## config.mk

```make
export PLATFORM = asap7
export DESIGN_NAME = shift_unit_seq
export DESIGN_NICKNAME = d
export VERILOG_FILES = /design/src/rtl/shift_unit_seq_pkg.sv /design/src/rtl/shift_unit_seq_step.sv /design/src/rtl/shift_unit_seq.sv
export SDC_FILE = /design/constraint.sdc
export NUM_CORES = 1
export LEC_CHECK = 0
export BUFFER_PORTS_ARGS = -buffer_cell BUFx4_ASAP7_75t_R
export CAP_MARGIN = 20
export CORE_MARGIN = 1.5
export CORE_UTILIZATION = 55
export CORNER = TC
export CTS_CLUSTER_SIZE = 30
export DETAILED_ROUTE_END_ITERATION = 10
export PLACE_DENSITY = 0.81
export SLEW_MARGIN = 30
export SYNTH_ARGS = -nofsm -noshare
export SYNTH_HDL_FRONTEND = slang
export SYNTH_SLANG_ARGS = --single-unit
export TNS_END_PERCENT = 100
```

## constraint.sdc

```tcl
# times in ps, capacitances in fF
create_clock -name clk -period 360 [get_ports clk]
set_clock_uncertainty 15 [all_clocks]
set_input_delay 18 -clock clk [delete_from_list [all_inputs] [get_ports clk]]
set_output_delay 18 -clock clk [all_outputs]
set_load 0.5 [all_outputs]
```

## src/rtl/shift_unit_seq_pkg.sv

```systemverilog
// -----------------------------------------------------------------------------
// shift_unit_seq_pkg
//   Shared definitions for the shift/rotate unit and anything that talks to it:
//   mode codes, FSM state encoding and small mode-classification helpers.
//   Used by shift_step, shift_unit_seq and the ALU top / benches.
// -----------------------------------------------------------------------------
package shift_unit_seq_pkg;

    localparam int unsigned MODE_W = 3;

    // Operation codes carried on in_mode; 5..7 are reserved (pass-through).
    typedef enum logic [MODE_W-1:0] {
        SHIFT_LSL = 3'd0,
        SHIFT_LSR = 3'd1,
        SHIFT_ASR = 3'd2,
        SHIFT_ROL = 3'd3,
        SHIFT_ROR = 3'd4
    } shift_mode_e;

    typedef enum logic [1:0] {
        ST_IDLE  = 2'd0,
        ST_SHIFT = 2'd1,
        ST_DONE  = 2'd2
    } state_e;

    // Shifts saturate their step count at WIDTH.
    function automatic logic mode_is_shift(input logic [MODE_W-1:0] m);
        return (m == SHIFT_LSL) || (m == SHIFT_LSR) || (m == SHIFT_ASR);
    endfunction

    // Rotates use the raw shift amount (result wraps modulo WIDTH).
    function automatic logic mode_is_rotate(input logic [MODE_W-1:0] m);
        return (m == SHIFT_ROL) || (m == SHIFT_ROR);
    endfunction

endpackage

```

## src/rtl/shift_unit_seq_step.sv

```systemverilog
// -----------------------------------------------------------------------------
// shift_step
//   Combinational one-bit shift/rotate step (generalised 4-bit shifter).
//   Ports:
//     d       in   WIDTH   current operand
//     mode    in   3       operation code (shift_mode_e); reserved codes pass d
//     fill    in   1       bit entering LSB (LSL) or MSB (LSR)
//     d_next  out  WIDTH   operand after one step
//     bucket  out  1       bit leaving this step (0 for reserved codes)
// -----------------------------------------------------------------------------
module shift_step
    import shift_unit_seq_pkg::*;
#(
    parameter int WIDTH = 8
) (
    input  logic [WIDTH-1:0]  d,
    input  logic [MODE_W-1:0] mode,
    input  logic              fill,
    output logic [WIDTH-1:0]  d_next,
    output logic              bucket
);

    always_comb begin
        d_next = d;
        bucket = 1'b0;
        case (mode)
            SHIFT_LSL: begin
                d_next = {d[WIDTH-2:0], fill};
                bucket = d[WIDTH-1];
            end
            SHIFT_LSR: begin
                d_next = {fill, d[WIDTH-1:1]};
                bucket = d[0];
            end
            SHIFT_ASR: begin
                d_next = {d[WIDTH-1], d[WIDTH-1:1]};
                bucket = d[0];
            end
            SHIFT_ROL: begin
                d_next = {d[WIDTH-2:0], d[WIDTH-1]};
                bucket = d[WIDTH-1];
            end
            SHIFT_ROR: begin
                d_next = {d[0], d[WIDTH-1:1]};
                bucket = d[0];
            end
            default: begin
                d_next = d;
                bucket = 1'b0;
            end
        endcase
    end

endmodule

```

## src/rtl/shift_unit_seq.sv

```systemverilog
// -----------------------------------------------------------------------------
// shift_unit_seq
//   Handshaked shift/rotate unit. Accepts operand + amount + mode on in_*,
//   produces result, last bit shifted out (bucket) and zero flag on out_*.
//   Default build: iterative, one shift_step per clock.
//   Build option SHIFT_BARREL_EN: single-cycle cascade of shift_step stages,
//   every op completes IDLE->DONE with identical results.
//   Ports:
//     clk, rst_n            clock (rising), async active-low reset
//     in_valid / in_ready   request handshake (ready only in IDLE)
//     in_data, in_shamt     operand, shift amount
//     in_mode, in_fill      operation code, shift-in bit for LSL/LSR
//     out_valid / out_ready result handshake
//     out_data, out_bucket  result, last bit out (0 when no step)
//     out_zero              out_data == 0
//     busy                  FSM not in IDLE
// -----------------------------------------------------------------------------
module shift_unit_seq
    import shift_unit_seq_pkg::*;
#(
    parameter int WIDTH   = 8,
    parameter int SHAMT_W = 3
) (
    input  logic               clk,
    input  logic               rst_n,
    input  logic               in_valid,
    output logic               in_ready,
    input  logic [WIDTH-1:0]   in_data,
    input  logic [SHAMT_W-1:0] in_shamt,
    input  logic [2:0]         in_mode,
    input  logic               in_fill,
    output logic               out_valid,
    input  logic               out_ready,
    output logic [WIDTH-1:0]   out_data,
    output logic               out_bucket,
    output logic               out_zero,
    output logic               busy
);

    // Shift saturation point; if WIDTH exceeds the amount range it can never hit.
    localparam int unsigned SAT_INT =
        (WIDTH < (1 << SHAMT_W)) ? WIDTH : ((1 << SHAMT_W) - 1);
    localparam logic [SHAMT_W-1:0] SAT_STEPS = SHAMT_W'(SAT_INT);

    state_e             state_q,     state_d;
    logic [WIDTH-1:0]   data_q,      data_d;
    logic               bucket_q,    bucket_d;
    logic               zero_q,      zero_d;
    logic               out_valid_q, out_valid_d;
    logic               busy_q,      busy_d;
    logic               in_ready_q,  in_ready_d;

    logic [SHAMT_W-1:0] steps;
    logic               accept;

    assign accept = in_valid && in_ready_q;

    // Number of single-bit steps the request needs.
    always_comb begin
        if (mode_is_shift(in_mode)) begin
            steps = (in_shamt > SAT_STEPS) ? SAT_STEPS : in_shamt;
        end else if (mode_is_rotate(in_mode)) begin
            steps = in_shamt;
        end else begin
            steps = '0;
        end
    end

`ifdef SHIFT_BARREL_EN
    // One stage per possible step; stage i is bypassed when i >= steps so the
    // bucket of the last active stage propagates to the end.
    localparam int MAX_STEPS = (1 << SHAMT_W) - 1;

    logic [MAX_STEPS:0][WIDTH-1:0] cas_d;
    logic [MAX_STEPS:0]            cas_b;

    assign cas_d[0] = in_data;
    assign cas_b[0] = 1'b0;

    for (genvar i = 0; i < MAX_STEPS; i++) begin : g_stage
        localparam logic [SHAMT_W-1:0] IDX = SHAMT_W'(i);
        logic [WIDTH-1:0] stage_d;
        logic             stage_b;

        shift_step #(.WIDTH(WIDTH)) u_step (
            .d      (cas_d[i]),
            .mode   (in_mode),
            .fill   (in_fill),
            .d_next (stage_d),
            .bucket (stage_b)
        );

        assign cas_d[i+1] = (IDX < steps) ? stage_d : cas_d[i];
        assign cas_b[i+1] = (IDX < steps) ? stage_b : cas_b[i];
    end
`else
    logic [SHAMT_W-1:0] cnt_q,  cnt_d;
    logic [2:0]         mode_q, mode_d;
    logic               fill_q, fill_d;
    logic [WIDTH-1:0]   step_d;
    logic               step_b;

    shift_step #(.WIDTH(WIDTH)) u_step (
        .d      (data_q),
        .mode   (mode_q),
        .fill   (fill_q),
        .d_next (step_d),
        .bucket (step_b)
    );
`endif

    always_comb begin
        state_d  = state_q;
        data_d   = data_q;
        bucket_d = bucket_q;
        zero_d   = zero_q;
`ifndef SHIFT_BARREL_EN
        cnt_d    = cnt_q;
        mode_d   = mode_q;
        fill_d   = fill_q;
`endif
        case (state_q)
            ST_IDLE: begin
                if (accept) begin
`ifdef SHIFT_BARREL_EN
                    data_d   = cas_d[MAX_STEPS];
                    bucket_d = cas_b[MAX_STEPS];
                    zero_d   = (cas_d[MAX_STEPS] == '0);
                    state_d  = ST_DONE;
`else
                    data_d   = in_data;
                    mode_d   = in_mode;
                    fill_d   = in_fill;
                    cnt_d    = steps;
                    bucket_d = 1'b0;
                    zero_d   = (in_data == '0);
                    state_d  = (steps == '0) ? ST_DONE : ST_SHIFT;
`endif
                end
            end
            ST_SHIFT: begin
`ifdef SHIFT_BARREL_EN
                state_d  = ST_DONE;
`else
                data_d   = step_d;
                bucket_d = step_b;
                zero_d   = (step_d == '0);
                cnt_d    = cnt_q - SHAMT_W'(1);
                if (cnt_q == SHAMT_W'(1)) begin
                    state_d = ST_DONE;
                end
`endif
            end
            ST_DONE: begin
                if (out_ready) begin
                    state_d = ST_IDLE;
                end
            end
            default: state_d = ST_IDLE;
        endcase

        // Status outputs are registered from the next state.
        out_valid_d = (state_d == ST_DONE);
        busy_d      = (state_d != ST_IDLE);
        in_ready_d  = (state_d == ST_IDLE);
    end

    always_ff @(posedge clk or negedge rst_n) begin
        if (!rst_n) begin
            state_q     <= ST_IDLE;
            data_q      <= '0;
            bucket_q    <= 1'b0;
            zero_q      <= 1'b0;
            out_valid_q <= 1'b0;
            busy_q      <= 1'b0;
            in_ready_q  <= 1'b0;
`ifndef SHIFT_BARREL_EN
            cnt_q       <= '0;
            mode_q      <= '0;
            fill_q      <= 1'b0;
`endif
        end else begin
            state_q     <= state_d;
            data_q      <= data_d;
            bucket_q    <= bucket_d;
            zero_q      <= zero_d;
            out_valid_q <= out_valid_d;
            busy_q      <= busy_d;
            in_ready_q  <= in_ready_d;
`ifndef SHIFT_BARREL_EN
            cnt_q       <= cnt_d;
            mode_q      <= mode_d;
            fill_q      <= fill_d;
`endif
        end
    end

    assign in_ready   = in_ready_q;
    assign out_valid  = out_valid_q;
    assign out_data   = data_q;
    assign out_bucket = bucket_q;
    assign out_zero   = zero_q;
    assign busy       = busy_q;

endmodule

```

==> results.yml, run 1 <==
yosys:
  synth_seq_cells: 21
  synth.distinct_cells: 31
  yosysTopAreaCellShare_pct: 38.61
  yosys_most_used_dff: "DFFASRHQNx1"
  yosys-top-cells-count: "DFFASRHQNx1, INVx1, OR3x1, NOR2x1, AO21x1"
  yosysWarnings: 1
  yosysSeqAreaShare_pct: 38.61
  synth_cells: 160
  synth_top_cell_by_area: "DFFASRHQNx1"
  syn-mean-instance-area_um2: 0.1289
  async_flop_share_pct: 100.0
  yosysMostFrequentCell: "DFFASRHQNx1"
  netlist_area_um2: 20.62
  synth.area.top_cells: "DFFASRHQNx1, OR3x1, NOR2x1"
floorplanning:
  io_pins: 32
  rows: 22
  die_h_um: 9.122
  core_area_um2: 36.25
  dieArea_um2: 83.21
  start_util_pct: 56.88
  die_w_um: 9.122
drt:
  num_vias: 1871
  wirelength_um: 504
  first_pass_iters: 3
  drc: 0
  drt_iter0_drc: 65
  wl_per_cell_um: 1.794
  vias_per_cell: 6.658
  final_antenna_net_count: 0
timing:
  fin_crit_ps: 336.8
  fin_setup_tns_ps: 0
  rsz0062_at_grt: "false"
  worst_pin_slew_ps: 99.63
  hold_viol: 0
  fmaxAchievable_ghz: 2.969
  setup_viol: 0
  slew_violations: 0
  layout_setup_ws_ps: 23.20
  period_share_pct: 93.56
  maxSlewHeadroom_pct: 68.87
power:
  power_frac_seq_pct: 28.7
  pwr-share-comb_pct: 63.8
  power_density_nw_per_um2: 19820
  p_leak_nw: 19.03
  power.internal_uw: 324.9
  clkPwrFrac_pct: 7.5
  ir_worst_vdd_mv: 6.291
  p_sw_share_pct: 41.38
  switchingPower_uw: 229.3
finish:
  nNetsFinal: 257
  drive_gt1_share_pct: 39.24
  syn_to_final_growth_pct: 35.64
  diodes: 0
  fin_area_um2: 27.96
  final_cell_count_no_fill: 281
clock_network:
  cts.clk_slew.worst_paths_ps: 35
  htreeDepth: 1
  clk_latency_ps: 48
  ctsResizeCount: 0
  clock_sinks: 21
  max-clock-path-buffers: 2
  numCtsBuffers: 3
  cts-root-buf: "BUFx2"
  cts_tree: "built"
global_route:
  grt_max_degree: 22
  grt_usage_pct: 7.521
  grt_pass1_vias: 1802
  grt_overflow: 0
  grt_pass1_wl_um: 838
setup_path:
  critPathKind: "reg2reg"
  critPathLaunchType: "flop"
  cp.required_ps: 378
  crit_path_end_kind: "flop"
  cp_max_fo: 9
  regToRegSetupSlack_ps: 23
  worstPathArrival_ps: 355
placement:
  placed_area_um2: 25.57
  dp.cells: 250
  routabilityCongestion: 0.5193
  dp_hpwl_um: 361
  place_ws_ps: 32.65
  port_buffers: 31
status:
  outcome: "completed"
worst_hold_path:
  hp-class: "in2reg"
flow_run:
  maxCapViolCount: 0
[metrics by stage]
stage               power [mW]  util (%)  hold WS (ps)
finish                  0.5542     77.15         2.427
global route            0.5739     77.15         1.340
CTS                     0.5506     77.15         1.564
detailed placement      0.5051     70.56         13.56
global placement        0.5003     70.56         13.59
floorplan               0.4369         -        -18.16
[state kept, by name, summed over array words and instances, names as in the netlist]
name / count
busy: 1
in_ready: 1
cnt_q: 3
out_zero: 1
out_data: 8
fill_q: 1
out_valid: 1
out_bucket: 1
state_q: 1
mode_q: 3
[path summary, 6_finish.rpt]
| path | startpoint | end | cells past startpoint |
|---|---|---|---|
| worst max-delay path | mode_q[0] | out_zero | 6 |
| worst min register to register | out_bucket | out_bucket | 2 |
| max in group asynchronous | rst_n | cnt_q[0] | 4 |
| min in group asynchronous | rst_n | mode_q[2] | 4 |
| worst min-delay path | out_ready | out_valid | 4 |
| worst max register to register | mode_q[0] | out_zero | 6 |
[worst max-delay path, cell delays in order (launching register included)]
cell,delay [ps]
DFFASRHQNx1,94
NAND2x1,57
AO21x1,31
OA211x2,29
AND4x1,31
AND5x1,41
OA22x2,23
[kinds of logic (layout without fill, tap and decap cells)]
family,Yosys count,in the layout,synth area share (%)
buffers and inverters,31,88,8.133
xor gates and xnor gates,2,2,1.556
DFF,21,21,38.61
AOI/OAI and AO/OA,41,41,23.55
and+or+nand+nor,64,64,27.93
other,1,21,0.2122
[routing by layer]
| metal | track usage (%) | routed length [µm] | up-vias |
|---|---|---|---|
| M5 | 2.811 | 25 | 0 |
| M7 | 0 | 0 | - |
| M1 | - | - | 703 |
| M2 | 14.30 | 154 | 984 |
| M4 | 1.998 | 48 | 28 |
| M6 | 0 | 0 | 0 |
| M3 | 17.12 | 275 | 156 |
[final cells by class]
cell class                 count  area (µm²)
multi-input combinational    107       10.94
fill                         193       8.281
sequential                    21       7.961
timing repair buffer          61       5.395
tap                           44       1.283
inverter                      23       1.050
tie                           21      0.9185
clock buffer                   4      0.4228
[what timing repair did]
action,in CTS,in global routing
hold endpoints to repair,37,0
setup buffers,0,0
hold buffers,27,0
[power by group through the flow]
stage / clock network, mW / logic (mW) / registers [mW]
2_1_floorplan: 0 / 0.286 / 0.151
3_3_place_gp: 0 / 0.341 / 0.160
3_5_place_dp: 0 / 0.345 / 0.160
4_1_cts: 0.0418 / 0.351 / 0.158
5_1_grt: 0.0440 / 0.368 / 0.161
6_report: 0.0416 / 0.354 / 0.159
[cell usage in the layout (no fill, tap or decap), types with 6 or more instances in the layout]
cell          n
INVx1        20
OR3x1        18
TIEHIx1      21
DFFASRHQNx1  21
AND3x1        9
NAND2x1       9
AO21x1       11
BUFx2        30
OA211x2       6
NOR2x1       12
BUFx4        31
Note: power is estimated with default switching activity, not from simulation.
==> run 2, diff against run 1 <==
--- a/config.mk
+++ b/config.mk
@@ -5,14 +5,15 @@
 export SDC_FILE = /design/constraint.sdc
 export NUM_CORES = 1
 export LEC_CHECK = 0
+export ABC_AREA = 1
 export BUFFER_PORTS_ARGS = -buffer_cell BUFx4_ASAP7_75t_R
 export CAP_MARGIN = 20
 export CORE_MARGIN = 1.5
-export CORE_UTILIZATION = 55
+export CORE_UTILIZATION = 57
 export CORNER = TC
 export CTS_CLUSTER_SIZE = 30
 export DETAILED_ROUTE_END_ITERATION = 10
-export PLACE_DENSITY = 0.81
+export PLACE_DENSITY = 0.82
 export SLEW_MARGIN = 30
 export SYNTH_ARGS = -nofsm -noshare
 export SYNTH_HDL_FRONTEND = slang
==> results.yml, run 2 <==
timing:
  hold_viol: 0
  setup_viol: 0
  period_share_pct: 86.20
  fin_crit_ps: 310.3
  fmaxAchievable_ghz: 3.223
  maxSlewHeadroom_pct: 69.27
  fin_setup_tns_ps: 0
  worst_pin_slew_ps: 98.33
  slew_violations: 0
  rsz0062_at_grt: "false"
clock_network:
  cts.clk_slew.worst_paths_ps: 38
  htreeDepth: 1
  numCtsBuffers: 3
  clk_latency_ps: 48
  cts-root-buf: "BUFx2"
  clock_sinks: 21
  ctsResizeCount: 0
  cts_tree: "built"
  max-clock-path-buffers: 2
floorplanning:
  rows: 23
  die_h_um: 9.463
  start_util_pct: 59.66
  io_pins: 32
  die_w_um: 9.463
  dieArea_um2: 89.55
  core_area_um2: 39.91
power:
  ir_worst_vdd_mv: 6.419
  p_leak_nw: 20.93
  power_density_nw_per_um2: 18870
  total_power_uw: 577.8
setup_path:
  regToRegSetupSlack_ps: 50
  rr_endpoint: "out_zero"
  cp.required_ps: 378
  cp_max_fo: 8
  r2r_cells: 9
  critPathKind: "reg2reg"
  worstPathArrival_ps: 328
  crit_path_end_kind: "flop"
  r2r_start: "mode_q[2]"
  critPathLaunchType: "flop"
drt:
  first_pass_iters: 3
  drc: 0
  num_vias: 1823
  final_antenna_net_count: 0
  wl_per_cell_um: 1.654
  drt_iter0_drc: 35
  vias_per_cell: 6.180
  wirelength_um: 488
finish:
  multi_input_area_um2: 13.31
  final_common_cell: "BUFx4"
  mostFrequentLayoutCells: "BUFx4, BUFx2, INVx1, DFFASRHQNx1, TIEHIx1"
  drive_gt1_share_pct: 36.14
  diodes: 0
  syn_to_final_growth_pct: 28.60
  largest_reg_flops: 8
  nNetsFinal: 269
  seq_area_um2: 7.961
  fillCellCount: 208
  final_cell_count_no_fill: 295
  final_core_util_pct: 76.73
placement:
  dp.cells: 266
  routabilityCongestion: 0.5030
  port_buffers: 31
  dp_hpwl_um: 381.9
yosys:
  yosysTopAreaCellShare_pct: 33.44
  synth.area.top_cells: "DFFASRHQNx1, OAI21x1, AOI21x1"
  synth.distinct_cells: 31
  yosys-top-cells-count: "DFFASRHQNx1, INVx1, NAND2x1, OAI21x1, AOI21x1"
  async_flop_share_pct: 100.0
  synth_cells: 172
  synth_top_cell_by_area: "DFFASRHQNx1"
  yosysWarnings: 1
  yosysSeqAreaShare_pct: 33.44
  yosys_most_used_dff: "DFFASRHQNx1"
  synth_seq_cells: 21
  syn-mean-instance-area_um2: 0.1384
  netlist_area_um2: 23.81
worst_hold_path:
  worstHoldEndpoint: "fill_q"
  hp-class: "in2reg"
  hold_path_depth: 4
  hold_start: "in_fill"
global_route:
  grt_overflow: 0
  grt_pass1_wl_um: 790
  grt_pass1_vias: 1702
  grt_usage_pct: 6.878
  grt_max_degree: 22
status:
  outcome: "completed"
flow_run:
  maxCapViolCount: 0
run 2: cell type report:
| type | instances | area share [%] |
|---|---|---|
| Multi-Input combinational cell | 116 | 43.48 |
| Sequential cell | 21 | 26.00 |
| Clock buffer | 4 | 1.381 |
| Timing Repair Buffer | 59 | 17.14 |
| Tie cell | 21 | 3.000 |
| Inverter | 28 | 4.619 |
| Tap cell | 46 | 4.381 |
run 2: how the worst max path moves through the flow:
| stage | startpoint | end | slack, ps |
|---|---|---|---|
| 2_1_floorplan | mode_q[2] | out_zero | 97 |
| 3_3_place_gp | mode_q[2] | out_zero | 62 |
| 3_5_place_dp | mode_q[2] | out_zero | 54 |
| 4_1_cts | mode_q[2] | out_zero | 50 |
| 5_1_grt | mode_q[2] | out_zero | 36 |
| 6_report | mode_q[2] | out_zero | 50 |
run 2: routing by layer:
layer	routed length, µm	vias up	global-route usage [%]
M7	0	-	0
M6	0	0	0
M5	20	0	1.952
M4	54	23	1.883
M3	251	130	14.29
M2	161	973	15.17
M1	-	697	-
run 2: what timing repair did:
item / in CTS / in global routing
hold buffers: 23 / 2
endpoints found under the hold margin: 34 / 2
setup buffers: 0 / 0
run 2: power by group:
| group | leakage [nW] | internal [mW] | switching [mW] |
|---|---|---|---|
| Clock | 0.512 | 0.0203 | 0.0224 |
| Sequential | 3.58 | 0.114 | 0.0387 |
| Combinational | 16.8 | 0.153 | 0.229 |
run 2: stage by stage:
stage | instance area [µm²] | hold WS [ps] | setup slack [ps]
floorplan | 24.68 | -18.16 | 97.09
global placement | 28.37 | 14.47 | 61.77
detailed placement | 28.37 | 14.15 | 54.14
CTS | 30.47 | 1.052 | 50.39
global route | 30.62 | 2.784 | 36.48
finish | 30.62 | 5.608 | 49.69
run 2: kinds of logic after synthesis:
family	after synthesis	synth area share, %
AO/OA/AOI/OAI	53	26.45
flip-flops	21	33.44
buffers and inverters	34	10.47
AND/OR/NAND/NOR	63	29.45
other	1	0.1837
run 2: worst max-delay path, cell delays in order, from the launching register on:
cell	delay [ps]
DFFASRHQNx1	103
INVx4	34
OAI21x1	19
NAND2x2	33
AOI21x1	17
NOR2x1	21
NAND2x1	13
NOR2x1	14
NAND2x1	12
AOI21x1	12
==> run 3, diff against run 2 <==
--- a/config.mk
+++ b/config.mk
@@ -11,8 +11,10 @@
 export CORE_MARGIN = 1.5
 export CORE_UTILIZATION = 57
 export CORNER = TC
+export CTS_CLUSTER_DIAMETER = 40
 export CTS_CLUSTER_SIZE = 30
 export DETAILED_ROUTE_END_ITERATION = 10
+export HOLD_SLACK_MARGIN = 8.0
 export PLACE_DENSITY = 0.82
 export SLEW_MARGIN = 30
 export SYNTH_ARGS = -nofsm -noshare
==> constraint.sdc (replaced) <==
# times in ps, capacitances in fF
create_clock -name clk -period 290 [get_ports clk]
set_clock_uncertainty 15 [all_clocks]
set_input_delay 14.5 -clock clk [delete_from_list [all_inputs] [get_ports clk]]
set_output_delay 14.5 -clock clk [all_outputs]
set_load 0.5 [all_outputs]
==> results.yml, run 3 (synthesis gave the netlist of run 2 again) <==
setup_path:
  regToRegSetupSlack_ps: 0.09
  worstPathArrival_ps: 310
  r2r_start: "mode_q[2]"
  cp_max_fo: 7
  rr_endpoint: "out_zero"
  critPathKind: "reg2reg"
  crit_path_end_kind: "flop"
  critPathLaunchType: "flop"
  r2r_cells: 9
  cp.required_ps: 310
placement:
  port_buffers: 31
  dp_hpwl_um: 381.1
  routabilityCongestion: 0.5074
  placed_area_um2: 28.75
global_route:
  grt_pass1_wl_um: 819
  grt_max_degree: 22
  grt_pass1_vias: 1779
  grt_overflow: 0
  grt_usage_pct: 7.099
status:
  outcome: "completed"
drt:
  num_vias: 1893
  wl_m2_um: 170
  wl_per_cell_um: 1.646
  drc: 0
  m3_length_um: 285
  first_pass_iters: 3
  wirelength_um: 517
  final_antenna_net_count: 0
  drt_iter0_drc: 45
  wl_m4_um: 40
  vias_per_cell: 6.029
clock_network:
  clk_latency_ps: 47
  htreeDepth: 1
  cts-root-buf: "BUFx2"
  numCtsBuffers: 3
  ctsResizeCount: 0
  cts_tree: "built"
  max-clock-path-buffers: 2
  cts.clk_slew.worst_paths_ps: 37
  clock_sinks: 21
flow_run:
  maxCapViolCount: 0
timing:
  slew_violations: 0
  maxSlewHeadroom_pct: 70.78
  fin_crit_ps: 289.9
  fin_setup_tns_ps: 0
  rsz0062_at_grt: "true"
  setup_viol: 0
  hold_viol: 0
  period_share_pct: 99.97
  fmaxAchievable_ghz: 3.449
  worst_pin_slew_ps: 93.49
power:
  power_density_nw_per_um2: 23930
  ir_worst_vdd_mv: 8.910
  p_leak_nw: 23.15
finish:
  diodes: 0
  mostFrequentLayoutCells: "BUFx2, BUFx4, INVx1, DFFASRHQNx1, TIEHIx1"
  fin_area_um2: 32.29
  final_common_cell: "BUFx2"
  syn_to_final_growth_pct: 35.64
  drive_gt1_share_pct: 40.67
  nNetsFinal: 288
  largest_reg_flops: 8
floorplanning:
  core_area_um2: 39.91
  die_w_um: 9.463
  dieArea_um2: 89.55
  rows: 23
  io_pins: 32
  start_util_pct: 59.66
  die_h_um: 9.463
worst_hold_path:
  hold_path_depth: 5
  hp-class: "in2reg"
  hold_start: "in_data[0]"
  worstHoldEndpoint: "out_data[0]"
-- run 3: how the worst max path moves through the flow --
| stage | depth (start not counted) | to | slack, ps | from |
|---|---|---|---|---|
| 2_1_floorplan | 10 | out_zero | 27 | mode_q[2] |
| 3_3_place_gp | 9 | out_zero | 8 | mode_q[2] |
| 3_5_place_dp | 9 | out_zero | 3 | mode_q[2] |
| 4_1_cts | 9 | out_zero | 2 | mode_q[2] |
| 5_1_grt | 9 | out_zero | -10 | mode_q[2] |
| 6_report | 9 | out_zero | 0.09 | mode_q[2] |
-- run 3: worst max-delay path, cell delays in order, from the launching register on --
cell         delay (ps)
DFFASRHQNx1          93
INVx4                30
NOR3x2               24
NOR2x2               28
OAI21x1              15
NOR2x1               18
NAND2x1              13
NOR2x1               15
NAND2x1              11
AOI21x1              12
-- run 3: repair_timing --
item | in CTS | in global routing
setup buffers | 0 | 5
hold buffers | 36 | 0
hold endpoints to repair | 38 | 0
endpoints found under the setup margin | 0 | 1
-- run 3: per-stage QoR --
stage                     util, %  total power, mW  instances  worst slack, ps  hold WS [ps]
after global routing        80.93           0.8008        314           -10.10         8.720
after detailed placement    72.05           0.6738        269            2.596         10.67
after floorplan                 -           0.5987        192            27.09        -21.66
after global placement      72.05           0.6689        269            8.291         10.64
final                       80.93           0.7728        314          0.08610         8.923
after CTS                   79.69           0.7434        309            1.947         8.534
-- run 3: routing by layer --
layer	share of wire [%]	vias up	GRT usage [%]
M3	55	111	16.23
M1	-	735	-
M6	0	0	0
M4	7.7	21	1.470
M2	33	1026	14.19
M5	4.1	0	2.190
M7	0	-	0
-- run 3: final cells by class --
| type | count | area, µm² |
|---|---|---|
| inverter | 28 | 1.414 |
| fill | 190 | 7.611 |
| tap | 46 | 1.341 |
| sequential | 21 | 7.961 |
| multi-input combinational | 116 | 13.31 |
| clock buffer | 4 | 0.4228 |
| timing repair buffer | 78 | 6.926 |
| tie | 21 | 0.9185 |
-- run 3: where the power goes --
part           switching (mW)  total (mW)  internal, mW
clock                  0.0271      0.0522        0.0251
combinational           0.305       0.535         0.231
sequential             0.0437       0.185         0.142
